**config.mk**
```make
export PLATFORM = ihp-sg13g2
export DESIGN_NAME = brent_kung_pipe_adder_flat
export DESIGN_NICKNAME = d
export VERILOG_FILES = /design/src/rtl/brent_kung_pipe_adder_if.sv /design/src/rtl/brent_kung_pipe_adder.sv /design/src/flat_wrapper.sv
export SDC_FILE = /design/constraint.sdc
export NUM_CORES = 1
export LEC_CHECK = 0
export BUFFER_PORTS_ARGS = -buffer_cell sg13g2_buf_2
export CORE_ASPECT_RATIO = 1.5
export CORE_MARGIN = 20
export CORE_UTILIZATION = 39
export CTS_CLUSTER_DIAMETER = 40
export DETAILED_ROUTE_END_ITERATION = 8
export PLACE_DENSITY = 0.68
export RECOVER_POWER = 50
export SYNTH_ARGS = -nofsm -noshare
export SYNTH_HDL_FRONTEND = slang
export SYNTH_SLANG_ARGS = --single-unit
```
**constraint.sdc**
```tcl
create_clock -name clk -period 1.15 [get_ports clk]
set_clock_uncertainty 0.15 [all_clocks]
set_input_delay 0.115 -clock clk [delete_from_list [all_inputs] [get_ports clk]]
set_output_delay 0.115 -clock clk [all_outputs]
set_load 0.01 [all_outputs]
```
**src/rtl/brent_kung_pipe_adder_if.sv**
```systemverilog
// Operand/result stream bundle for brent_kung_pipe_adder.
// out_ovf is present only when BK_OVF_EN is defined.
interface brent_kung_pipe_adder_if #(
    parameter int WIDTH = 16
) ();
    logic             in_valid;
    logic             in_ready;
    logic [WIDTH-1:0] in_a;
    logic [WIDTH-1:0] in_b;
    logic             in_cin;
    logic             out_valid;
    logic             out_ready;
    logic [WIDTH-1:0] out_sum;
    logic             out_cout;
`ifdef BK_OVF_EN
    logic             out_ovf;
`endif

    // The adder is the slave; whoever feeds operands and takes results is the master.
    modport slave (
        input  in_valid, in_a, in_b, in_cin, out_ready,
        output in_ready, out_valid, out_sum, out_cout
`ifdef BK_OVF_EN
        , output out_ovf
`endif
    );

    modport master (
        output in_valid, in_a, in_b, in_cin, out_ready,
        input  in_ready, out_valid, out_sum, out_cout
`ifdef BK_OVF_EN
        , input out_ovf
`endif
    );
endinterface

```
**src/rtl/brent_kung_pipe_adder.sv**
```systemverilog
// Pipelined Brent-Kung prefix adder (s = a + b + cin) with elastic valid/ready ranks.
// Define BK_OVF_EN to add the signed-overflow output out_ovf.
module brent_kung_pipe_adder #(
    parameter int WIDTH  = 16,
    parameter int STAGES = 2
) (
    input  logic                   clk,
    input  logic                   rst_n,
    brent_kung_pipe_adder_if.slave bus
);
    localparam int LOG  = $clog2(WIDTH);
    localparam int LVLS = 2 * LOG - 1;

    typedef struct packed {
        logic [WIDTH-1:0] g;    // group generate, combined as the levels progress
        logic [WIDTH-1:0] pp;   // group propagate
        logic [WIDTH-1:0] p;    // bit propagate, kept for the final sum XOR
        logic             cin;  // c[0]
    } state_t;

    // One prefix level: levels 0..LOG-1 are the up-sweep, the rest the down-sweep.
    function automatic state_t apply_level(input state_t s, input int lvl);
        state_t r;
        int     d;
        int     src;
        r = s;
        if (lvl < LOG) begin
            d = 1 << lvl;
            for (int i = 0; i < WIDTH; i++) begin
                src = (i >= d) ? i - d : i;
                if (((i + 1) % (2 * d)) == 0) begin
                    r.g[i]  = s.g[i] | (s.pp[i] & s.g[src]);
                    r.pp[i] = s.pp[i] & s.pp[src];
                end
            end
        end else begin
            d = 1 << (2 * LOG - 2 - lvl);
            for (int i = 0; i < WIDTH; i++) begin
                src = (i >= d) ? i - d : i;
                if ((i >= 2 * d) && (((i + 1) % (2 * d)) == d)) begin
                    r.g[i]  = s.g[i] | (s.pp[i] & s.g[src]);
                    r.pp[i] = s.pp[i] & s.pp[src];
                end
            end
        end
        return r;
    endfunction

    function automatic state_t run_levels(input state_t s, input int lo, input int hi);
        state_t r;
        r = s;
        for (int j = 0; j < LVLS; j++) begin
            if ((j >= lo) && (j < hi)) begin
                r = apply_level(r, j);
            end
        end
        return r;
    endfunction

    state_t            in_state;
    state_t            rank_src [STAGES];
    state_t            rank_nxt [STAGES];
    state_t            rank_reg [STAGES];
    logic [STAGES-1:0] valid_reg;
    logic [STAGES-1:0] valid_up;
    logic [STAGES-1:0] adv;

    // Carry-in is folded into bit 0's generate so every G[i:0] already includes it.
    always_comb begin
        in_state.p    = bus.in_a ^ bus.in_b;
        in_state.pp   = bus.in_a ^ bus.in_b;
        in_state.g    = bus.in_a & bus.in_b;
        in_state.g[0] = (bus.in_a[0] & bus.in_b[0]) | ((bus.in_a[0] ^ bus.in_b[0]) & bus.in_cin);
        in_state.cin  = bus.in_cin;
    end

    // Each rank owns a contiguous slice of prefix levels, spread as evenly as possible.
    for (genvar gi = 0; gi < STAGES; gi++) begin : g_rank
        localparam int LO = (gi * LVLS) / STAGES;
        localparam int HI = ((gi + 1) * LVLS) / STAGES;
        if (gi == 0) begin : g_head
            assign rank_src[gi] = in_state;
        end else begin : g_body
            assign rank_src[gi] = rank_reg[gi-1];
        end
        assign rank_nxt[gi] = run_levels(rank_src[gi], LO, HI);
    end

    // A rank may load when downstream moves or when it holds a bubble.
    always_comb begin
        adv            = '0;
        valid_up       = '0;
        adv[STAGES-1]  = bus.out_ready | ~valid_reg[STAGES-1];
        for (int k = STAGES - 2; k >= 0; k--) begin
            adv[k] = adv[k+1] | ~valid_reg[k];
        end
        valid_up[0] = bus.in_valid;
        for (int k = 1; k < STAGES; k++) begin
            valid_up[k] = valid_reg[k-1];
        end
    end

    always_ff @(posedge clk) begin
        if (!rst_n) begin
            valid_reg <= '0;
            for (int k = 0; k < STAGES; k++) begin
                rank_reg[k] <= '0;
            end
        end else begin
            for (int k = 0; k < STAGES; k++) begin
                if (adv[k]) begin
                    valid_reg[k] <= valid_up[k];
                    rank_reg[k]  <= rank_nxt[k];
                end
            end
        end
    end

    // The last rank holds the finished prefix; c[i] = G[i-1:0], c[0] = cin.
    assign bus.in_ready  = adv[0];
    assign bus.out_valid = valid_reg[STAGES-1];
    assign bus.out_sum   = rank_reg[STAGES-1].p ^ {rank_reg[STAGES-1].g[WIDTH-2:0], rank_reg[STAGES-1].cin};
    assign bus.out_cout  = rank_reg[STAGES-1].g[WIDTH-1];
`ifdef BK_OVF_EN
    assign bus.out_ovf   = rank_reg[STAGES-1].g[WIDTH-2] ^ rank_reg[STAGES-1].g[WIDTH-1];
`endif

endmodule
```
**src/flat_wrapper.sv**
```systemverilog
// flat-port wrapper written by rule: the top's interface ports become plain ports
module brent_kung_pipe_adder_flat 
#(
    parameter int WIDTH  = 16,
    parameter int STAGES = 2
)
  (clk, rst_n, bus_in_valid, bus_in_a, bus_in_b, bus_in_cin, bus_out_ready, bus_in_ready, bus_out_valid, bus_out_sum, bus_out_cout);
  brent_kung_pipe_adder_if #(.WIDTH(WIDTH)) bus_i ();
  input  logic clk;
  input  logic rst_n;
  input wire logic [$bits(bus_i.in_valid)-1:0] bus_in_valid;
  input wire logic [$bits(bus_i.in_a)-1:0] bus_in_a;
  input wire logic [$bits(bus_i.in_b)-1:0] bus_in_b;
  input wire logic [$bits(bus_i.in_cin)-1:0] bus_in_cin;
  input wire logic [$bits(bus_i.out_ready)-1:0] bus_out_ready;
  output wire logic [$bits(bus_i.in_ready)-1:0] bus_in_ready;
  output wire logic [$bits(bus_i.out_valid)-1:0] bus_out_valid;
  output wire logic [$bits(bus_i.out_sum)-1:0] bus_out_sum;
  output wire logic [$bits(bus_i.out_cout)-1:0] bus_out_cout;
  assign bus_i.in_valid = bus_in_valid;
  assign bus_i.in_a = bus_in_a;
  assign bus_i.in_b = bus_in_b;
  assign bus_i.in_cin = bus_in_cin;
  assign bus_i.out_ready = bus_out_ready;
  assign bus_in_ready = bus_i.in_ready;
  assign bus_out_valid = bus_i.out_valid;
  assign bus_out_sum = bus_i.out_sum;
  assign bus_out_cout = bus_i.out_cout;
  brent_kung_pipe_adder #(.WIDTH(WIDTH), .STAGES(STAGES)) u_core (.clk(clk), .rst_n(rst_n), .bus(bus_i));
endmodule
```
* After elaboration in Yosys (flattened, before gate mapping)
Memory sizes are Yosys's and may differ from the RTL's. Cells that the tools add are included.
Cells by class: multiplexer cells 9, bitwise gates (word level) 91
Operator list (number):
- $mux 49 | 2
- $and 1x1->1 | 54
- $xor 16x16->16 | 2
- $or 1x1->1 | 31
- $and 16x16->16 | 1
- $mux 1 | 7
- $not 1->1 | 2
- $xor 1x1->1 | 1
Storage, ports and cells: memory bits (writable) 98, memories kept 1, word-level logic and storage cells 103, register bits after elaboration 2
Memory list:
- u_core.rank_reg | words 2, width 49, rd ports 2, clocked after Yosys merged registers in 0, write ports 2, line brent_kung_pipe_adder.sv:63 | state_t rank_reg [STAGES];

* Longest topological paths before layout
Gate-level depths: netlist of run 1.
depth after elaboration 10, mapped depth 8, depth with buffers taken out 7

* Least setup slack after synthesis of run 1
Ideal clock, no wire load.
path kind reg-to-reg, start register u_core.valid_reg[1], end memory u_core.rank_reg[0][12] (netlist bit), required time 0.876 ns, slack 0.044 ns, arrival 0.832 ns, cell stages (with the launch flop) 8, buffers on the path 2, setup time 0.124 ns, path through dfrbpq_1 nor2b_2 and2_1 buf_4 inv_4 buf_2 o21ai_1 nor2_1
RTL lines:
- from (decl) | line brent_kung_pipe_adder.sv:64 | logic [STAGES-1:0] valid_reg;
- from (signal, indexed assignment) | line brent_kung_pipe_adder.sv:112 | valid_reg[k] <= valid_up[k];
- to (decl) | line brent_kung_pipe_adder.sv:63

* Worst setup path in the final report of run 1
start register u_core.valid_reg[1], end output bus_in_ready
Between the ends: cells in the longest elaborated chain, start to end 3
Ends and longest elaborated chain:
- $not 1->1 | line brent_kung_pipe_adder.sv:93 | adv[STAGES-1] = bus.out_ready | ~valid_reg[STAGES-1];
- $or 1x1->1 | line brent_kung_pipe_adder.sv:93
- $or 1x1->1 | line brent_kung_pipe_adder.sv:95 | adv[k] = adv[k+1] | ~valid_reg[k];
- to (decl) | line flat_wrapper.sv:16 | output wire logic [$bits(bus_i.in_ready)-1:0] bus_in_ready;
Every way passes these cells.

==> impl_metrics.json, run 1 <==
{
  "grt_pass1_vias": 3352,
  "finalSetupViolations": 5,
  "syn_area_sq_um": 6555,
  "fin_crit_sh_pct": 104.2,
  "fanout_violations": 1,
  "synth_compound_area_share_pct": 16.22,
  "worst_slew_pin_slew_ns": 0.2534,
  "num_vias": 3199,
  "timing.setup.tns_ns": -0.06590,
  "row_count": 41,
  "crit_chain": "nor2b_2 -> and2_2 -> inv_4 -> buf_8 -> buf_8 -> buf_8",
  "fin_ws_ns": -0.04822,
  "synth-simple-area-share_pct": 18.43,
  "status": "complete, but fails checks",
  "core_area_sq_um": 16370,
  "critical_path_required_ns": 0.88,
  "worst_path_max_delay_cell": "dfrbpq_1",
  "synth_comb_area_leader": "simple AND/OR/NAND/NOR gates",
  "numCtsBuffers": 17,
  "seq_area_frac_synth_pct": 54.55,
  "multi_input_comb_area_sq_um": 2747,
  "rsz0062_at_grt": "true",
  "wl_mm": 13.19,
  "drtAntennaViolNets": 0,
  "seqCellArea_sq_um": 3576,
  "crit_fanout": 2,
  "fmax_ghz": 0.8346,
  "cts_max_level": 4,
  "grt_first_pass_wirelength_mm": 21.00,
  "cts.clk_slew.worst_paths_ns": 0.03,
  "ys_types": 30,
  "dp_hpwl_mm": 9.624,
  "place.gp.congestion": 0.5332,
  "drc_errors": 0,
  "dieArea_sq_um": 28990,
  "taps": 0,
  "grt_start_max_net_pins": 17,
  "synth.top_cell.area_share_pct": 54.55,
  "p_leak_nw": 500.1,
  "drt-vias-per-instance": 5.185,
  "cp_data_arrival_time_ns": 0.93,
  "worst-r2r-setup-slack_ns": -0.01,
  "final_core_utilization_pct": 57.33,
  "synthCells": 396,
  "dr.pass1.iters": 4,
  "largest_reg_flops": 71,
  "yosysTopAreaCell": "dfrbpq_1",
  "cap_violations": 0,
  "clk_latency_ns": 0.29,
  "clk_path_buf_depth": 2,
  "die_w_um": 145.9,
  "period_needed_ns": 1.198,
  "synthMuxAreaShare_pct": 0,
  "synthXorXnorAreaFrac_pct": 7.086,
  "area_growth_pct": 43.12,
  "die_h_um": 198.8,
  "initial_utilization_pct": 40.06,
  "cpPeakStageDelay_ns": 0.18,
  "violations": "fanout limit, setup timing",
  "startpoint_type": "register",
  "n_fill_cell": 894,
  "io_pins": 56,
  "finalHoldViolCount": 0,
  "grt_use_total_pct": 6.533,
  "endpoint_kind": "primary output",
  "drive_above_1_share_pct": 16.86,
  "num_antenna_cells": 0,
  "drv_slew": 0,
  "ctsRootBufferMaster": "buf_8",
  "antenna_found_initial": 0,
  "final_nets": 649,
  "yosys_warnings": 1,
  "port_buffers": 55,
  "syn_area_per_cell_sq_um": 16.55,
  "synth.ff_latch_count": 73,
  "cts.sinks": 73,
  "cts_tree": "built",
  "max_slew_margin_pct": 89.90,
  "synth_area_leaders": "dfrbpq_1, a21oi_1, nand2_1, nor2_1, o21ai_1",
  "overflow": 0,
  "wire_per_inst_um": 21.37,
  "drt_iter0_drc": 165,
  "cp_common_cell": "buf_8",
  "hp-class": "in -> reg",
  "path_class": "reg -> out",
  "hold_ws_ns": 0.1068,
  "vdd_ir_drop_max_mv": 6.954,
  "power_density_nw_per_um2": 770.1
}
-- layout make-up --
class	count	share of cell area (%)
clock buffer	17	7.987
clock inverter	7	0.4061
inverter	9	0.5802
multi-input combinational	292	29.28
sequential	73	38.12
tie	73	5.647
timing repair buffer	146	17.98
-- critical path, delay by kind of cell, from the launching register on --
| kind | cells | cell delay, ns |
|---|---|---|
| buf+inv | 4 | 0.25 |
| simple gates | 2 | 0.22 |
| flops | 1 | 0.18 |
-- repair_timing --
action	4_1_cts	5_1_grt
resized for setup	6	18
setup endpoints to repair	11	47
pin swaps	2	5
hold buffers	38	0
hold endpoints to repair	30	0
cloned	0	0
setup buffers	6	3
-- Yosys cell counts (all sizes together) --
cell type,instances
a21o,10
a21oi,59
a221oi,4
a22oi,4
and2,9
and3,2
buf,21
dfrbpq,73
inv,9
nand2,70
nand2b,1
nand3,6
nand3b,1
nand4,2
nor2,43
nor2b,2
nor3,8
nor4,3
o21ai,33
or2,2
or3,1
tiehi,1
xnor2,16
xor2,16
-- through the flow --
step / power, mW / area [sq um] / cells / setup WS, ns
after floorplan: 3.982 / 7078 / 468 / 0.04443
after global placement: 4.195 / 7807 / 550 / -0.01677
after detailed placement: 4.207 / 7807 / 550 / -0.03345
after CTS: 7.256 / 9292 / 617 / -0.07011
after global routing: 7.459 / 9382 / 617 / -0.09768
final: 7.226 / 9382 / 617 / -0.04822
-- where the power goes --
group          internal (mW)  switching, mW
registers               3.62         0.0637
logic                  0.290          0.294
clock network           2.10          0.855
-- cells in the final DEF (no fill, tap or decap), types with 4 or more instances in the layout --
| cell | synthesis | routed |
|---|---|---|
| and2_1 | 9 | 8 |
| inv_1 | 8 | 15 |
| a221oi_1 | 4 | 4 |
| buf_1 | 14 | 31 |
| nand2_1 | 69 | 69 |
| dlygate4sd3_1 | 0 | 36 |
| a21o_1 | 10 | 10 |
| buf_16 | 0 | 16 |
| nand3_1 | 6 | 6 |
| dfrbpq_1 | 73 | 73 |
| nor2_1 | 43 | 42 |
| nor3_1 | 8 | 8 |
| buf_4 | 3 | 5 |
| tiehi | 1 | 73 |
| a22oi_1 | 4 | 4 |
| xor2_1 | 16 | 16 |
| buf_8 | 0 | 10 |
| buf_2 | 4 | 65 |
| a21oi_1 | 59 | 59 |
| o21ai_1 | 33 | 33 |
| xnor2_1 | 16 | 16 |
-- layer usage --
layer | routed length, um | vias up | GRT usage, %
Metal4 | 249 | 0 | 0
Metal1 | - | 1758 | -
Metal2 | 7731 | 1405 | 18.54
Metal5 | 0 | - | 0
Metal3 | 5204 | 36 | 8.877
-- cell families (layout without fill, tap and decap cells) --
family,after synthesis,after routing
simple gates,150,150
compound gates,110,110
flops,73,73
xor+xnor,32,32
buf+inv,30,179
other cells,1,73
-- path summary, 6_finish.rpt --
kind / from / to / cells after the start
worst max register to register: u_core.valid_reg[1]$_SDFFE_PN0P_ / u_core.rank_reg[0][55]$_SDFFCE_PN0P_ / 6
worst max-delay path: u_core.valid_reg[1]$_SDFFE_PN0P_ / bus_in_ready / 6
worst min register to register: u_core.rank_reg[0][62]$_SDFFCE_PN0P_ / u_core.rank_reg[0][62]$_SDFFCE_PN0P_ / 2
worst min-delay path: bus_out_ready / u_core.valid_reg[1]$_SDFFE_PN0P_ / 5
No activity file was read; power rests on OpenSTA's default activity.
==> run 2: changes to the inputs <==
- CTS_BUF_LIST: default -> sg13g2_buf_8
==> impl_metrics.json, run 2 (synthesis gave the netlist of run 1 again) <==
{
  "status": "complete, but fails checks",
  "violations": "fanout limit, setup timing",
  "highest_layer": "Metal4",
  "drt_iter0_drc": 168,
  "core_area_sq_um": 16370,
  "wire_per_inst_um": 20.76,
  "endpoint_kind": "primary output",
  "timing.setup.tns_ns": -0.008901,
  "max_slew_margin_pct": 90.26,
  "wl_metal2_mm": 7.231,
  "layout_common_cells": "dfrbpq_1, tiehi, nand2_1",
  "p_leak_nw": 520.8,
  "drtAntennaViolNets": 0,
  "instances_no_fill": 597,
  "dieArea_sq_um": 28990,
  "startpoint_type": "register",
  "die_w_um": 145.9,
  "fmax_ghz": 0.8629,
  "grt_first_pass_wirelength_mm": 19.71,
  "die_h_um": 198.8,
  "cap_violations": 0,
  "io_pins": 56,
  "wl_mm": 12.40,
  "cts_max_level": 4,
  "cp-startpoint": "u_core.valid_reg[1]$_SDFFE_PN0P_",
  "overflow": 0,
  "drv_slew": 0,
  "final_nets": 629,
  "hold_ws_ns": 0.009358,
  "worstHoldStart": "bus_in_a[14]",
  "num_antenna_cells": 0,
  "cp_data_arrival_time_ns": 0.89,
  "path_class": "reg -> out",
  "crit_fanout": 6,
  "drive_above_1_share_pct": 14.57,
  "route.metal4.wl_um": 70,
  "drt-vias-per-instance": 5.157,
  "drc_errors": 0,
  "cts.clk_slew.worst_paths_ns": 0.03,
  "cts_tree": "built",
  "fanout_violations": 1,
  "power_density_nw_per_um2": 685.4,
  "placed_cells": 550,
  "taps": 0,
  "fin_crit_sh_pct": 100.8,
  "area_growth_pct": 33.19,
  "vdd_ir_drop_max_mv": 6.452,
  "worst_slew_pin_slew_ns": 0.2442,
  "port_buffers": 55,
  "numCtsBuffers": 17,
  "cts.sinks": 73,
  "critical_path_required_ns": 0.88,
  "clk_path_buf_depth": 2,
  "period_needed_ns": 1.159,
  "initial_utilization_pct": 40.06,
  "place.gp.congestion": 0.5332,
  "dr.pass1.iters": 4,
  "fin_ws_ns": -0.008901,
  "grt_start_max_net_pins": 17,
  "largest_reg_flops": 71,
  "metal3WireLength_mm": 5.094,
  "hp-class": "in -> reg",
  "finalHoldViolCount": 0,
  "rsz0062_at_grt": "true",
  "num_vias": 3079,
  "rr_startpoint": "u_core.valid_reg[1]$_SDFFE_PN0P_",
  "grt_pass1_vias": 3231,
  "clk_latency_ns": 0.23,
  "ctsRootBufferMaster": "buf_8",
  "antenna_found_initial": 0,
  "row_count": 41,
  "grt_use_total_pct": 6.081,
  "finalSetupViolations": 1,
  "dp_hpwl_mm": 9.624
}
[run 2: layout make-up]
class,instances,area (sq um)
Inverter,9,54.43
Fill cell,953,7635
Timing Repair Buffer,126,1379
Multi-Input combinational cell,292,2752
Clock buffer,17,401.0
Sequential cell,73,3576
Tie cell,73,529.8
Clock inverter,7,38.10
[run 2: worst paths after layout]
kind                                          endpoint  slack (ns)  cells past startpoint
hold reg to reg   u_core.rank_reg[0][51]$_SDFFCE_PN0P_        0.15                      2
setup / recovery                          bus_in_ready      -0.009                      6
hold / removal    u_core.rank_reg[0][47]$_SDFFCE_PN0P_       0.009                      5
setup reg to reg  u_core.rank_reg[0][32]$_SDFFCE_PN0P_        0.02                      8
[run 2: power by group]
group	internal [mW]	total [mW]	switching (mW)
sequential	3.62	3.69	0.0630
combinational	0.243	0.527	0.284
clock	1.09	1.77	0.679
total	4.96	5.98	1.03
[run 2: timing repair]
item | in CTS | in global routing
setup buffers | 4 | 4
gates resized for setup | 8 | 24
hold buffers | 15 | 0
endpoints found under the hold margin | 10 | 0
endpoints found under the setup margin | 11 | 42
pin swaps | 3 | 6
[run 2: per-stage QoR]
step	util (%)	power [mW]	setup WS (ns)	instance area (sq um)
after floorplan	-	3.982	0.04443	7078
after global placement	47.71	4.195	-0.01677	7807
after detailed placement	47.71	4.207	-0.03345	7807
after CTS	52.31	6.018	-0.02738	8560
after global routing	53.35	6.200	-0.07510	8731
final	53.35	5.984	-0.008901	8731
[run 2: per-layer routing]
| metal | up-vias | global-route usage [%] |
|---|---|---|
| Metal3 | 25 | 8.937 |
| Metal5 | - | 0 |
| Metal1 | 1720 | - |
| Metal4 | 0 | 0 |
| Metal2 | 1334 | 16.36 |
[run 2: worst max-delay path, cell delays in order (launching register included)]
cell	delay, ns
dfrbpq_1	0.18
nor2b_2	0.11
and2_2	0.12
inv_4	0.04
buf_16	0.08
buf_16	0.07
buf_8	0.07
==> run 3: changes to the inputs <==
==> constraint.sdc (replaced) <==
create_clock -name clk -period 1.15 [get_ports clk]
set_clock_uncertainty 0.15 [all_clocks]
set_input_delay 0.345 -clock clk [delete_from_list [all_inputs] [get_ports clk]]
set_output_delay 0.345 -clock clk [all_outputs]
set_load 0.01 [all_outputs]
==> impl_metrics.json, run 3 (synthesis gave the netlist of run 1 again) <==
{
  "holdPathStages": 2,
  "max_slew_margin_pct": 91.88,
  "cts.sinks": 73,
  "crit_fanout": 2,
  "status": "complete, but fails checks",
  "metal3WireLength_mm": 5.062,
  "initial_utilization_pct": 40.06,
  "overflow": 0,
  "clk_path_buf_depth": 2,
  "row_count": 41,
  "num_antenna_cells": 0,
  "fin_crit_sh_pct": 110.8,
  "crit_chain": "nor2b_2 -> and2_2 -> inv_8 -> buf_8",
  "worst_path_max_delay_cell": "dfrbpq_1",
  "drv_slew": 0,
  "final_core_utilization_pct": 54.65,
  "fin_ws_ns": -0.1240,
  "finalSetupViolations": 33,
  "r2r_cells": 10,
  "io_pins": 56,
  "endpoint_kind": "primary output",
  "dieArea_sq_um": 28990,
  "fanout_violations": 1,
  "critical_path_required_ns": 0.65,
  "fmax_ghz": 0.7849,
  "finalHoldViolCount": 0,
  "period_needed_ns": 1.274,
  "wl_metal2_mm": 7.488,
  "grt_pass1_vias": 3305,
  "cp_num_buf_inv": 2,
  "numCtsBuffers": 17,
  "violations": "fanout limit, setup timing",
  "p_leak_nw": 515.2,
  "dp_hpwl_mm": 9.876,
  "grt_use_total_pct": 6.281,
  "wl_mm": 12.69,
  "cts_tree": "built",
  "port_buffers": 55,
  "taps": 0,
  "cp_data_arrival_time_ns": 0.78,
  "hp-class": "reg -> reg",
  "timing.setup.tns_ns": -2.039,
  "worst-r2r-setup-slack_ns": -0.10,
  "die_w_um": 145.9,
  "seqCellArea_sq_um": 3625,
  "cpPeakStageDelay_ns": 0.18,
  "path_class": "reg -> out",
  "wire_per_inst_um": 20.40,
  "core_area_sq_um": 16370,
  "n_fill_cell": 922,
  "area_growth_pct": 36.42,
  "cts.clk_slew.worst_paths_ns": 0.03,
  "drc_errors": 0,
  "grt_first_pass_wirelength_mm": 20.25,
  "power_density_nw_per_um2": 673.4,
  "cts_max_level": 4,
  "r2r_end": "u_core.rank_reg[0][8]$_SDFFCE_PN0P_",
  "largest_reg_flops": 71,
  "route.metal4.wl_um": 133,
  "cp_top_family": "simple AND/OR/NAND/NOR gates",
  "layout_common_cells": "buf_2, tiehi, nand2_1",
  "hold_end": "u_core.rank_reg[0][0]$_SDFFCE_PN0P_",
  "final_nets": 654,
  "vdd_ir_drop_max_mv": 4.098,
  "rsz0062_at_grt": "true",
  "hold_ws_ns": 0.1454,
  "die_h_um": 198.8,
  "place.gp.congestion": 0.5047,
  "rr_startpoint": "u_core.valid_reg[1]$_SDFFE_PN0P_",
  "cap_violations": 0,
  "num_vias": 3196,
  "drt-vias-per-instance": 5.138,
  "worstHoldStart": "u_core.rank_reg[0][0]$_SDFFCE_PN0P_",
  "drt_iter0_drc": 141,
  "dr.pass1.iters": 4,
  "path_depth": 4,
  "ctsRootBufferMaster": "buf_8",
  "antenna_found_initial": 0,
  "grt_start_max_net_pins": 17,
  "clk_latency_ns": 0.23,
  "drive_above_1_share_pct": 23.63,
  "worst_slew_pin_slew_ns": 0.2035,
  "multi_input_comb_area_sq_um": 2763,
  "startpoint_type": "register",
  "drtAntennaViolNets": 0
}
[run 3: cell count changes in the layout (fill, tap and decap cells not counted), sizes merged]
| cell | delta |
|---|---|
| dlygate4sd3 | -15 |
| buf | +40 |
[run 3: per-stage QoR]
step           area [sq um]  setup WS, ns  instances  total power, mW
4_1_cts                8735       -0.1370        611            6.028
6_report               8943       -0.1240        622            6.023
3_3_place_gp           8239       -0.1872        585            4.242
5_1_grt                8943       -0.1569        622            6.242
3_5_place_dp           8239       -0.2032        585            4.255
2_1_floorplan          7134      -0.05862        468            3.985
[run 3: how the worst max path moves through the flow]
stage | startpoint | endpoint | slack (ns)
6_report | u_core.valid_reg[1]$_SDFFE_PN0P_ | bus_in_ready | -0.12
5_1_grt | u_core.valid_reg[1]$_SDFFE_PN0P_ | bus_in_ready | -0.16
4_1_cts | u_core.valid_reg[1]$_SDFFE_PN0P_ | bus_in_ready | -0.14
3_5_place_dp | bus_out_ready | u_core.rank_reg[0][95]$_SDFFCE_PN0P_ | -0.20
3_3_place_gp | bus_out_ready | u_core.rank_reg[0][26]$_SDFFCE_PN0P_ | -0.19
2_1_floorplan | bus_out_ready | bus_in_ready | -0.06
[run 3: metal layers]
metal	up-vias	GRT usage (%)	share of wire, %
Metal1	1768	-	-
Metal2	1375	16.97	59
Metal3	49	9.177	40
Metal4	4	0	1.0
Metal5	-	0	0.024
[run 3: cell type report]
cell class / instances / share of cell area, %
sequential: 73 / 40.54
multi-input combinational: 292 / 30.90
timing repair buffer: 151 / 17.04
tie: 73 / 5.924
clock buffer: 17 / 4.484
inverter: 9 / 0.6898
clock inverter: 7 / 0.4260
[run 3: what timing repair did]
item | CTS | global route
setup buffers | 2 | 11
setup endpoints to repair | 9 | 59
pin swaps | 6 | 29
hold buffers | 0 | 0
gates resized for setup | 8 | 36
[run 3: worst register-to-register path: cells and delay by family, from the launching register on]
kind                   cells  stage delay, ns
AO/OA/AOI/OAI              1            0.05
buffers and inverters      5            0.37
flip-flops                 1            0.18
AND/OR/NAND/NOR            4            0.38
[run 3: where the power goes]
| part | switching (mW) | total [mW] | internal, mW |
|---|---|---|---|
| registers | 0.0609 | 3.70 | 3.64 |
| logic | 0.296 | 0.562 | 0.266 |
| clock network | 0.669 | 1.76 | 1.09 |
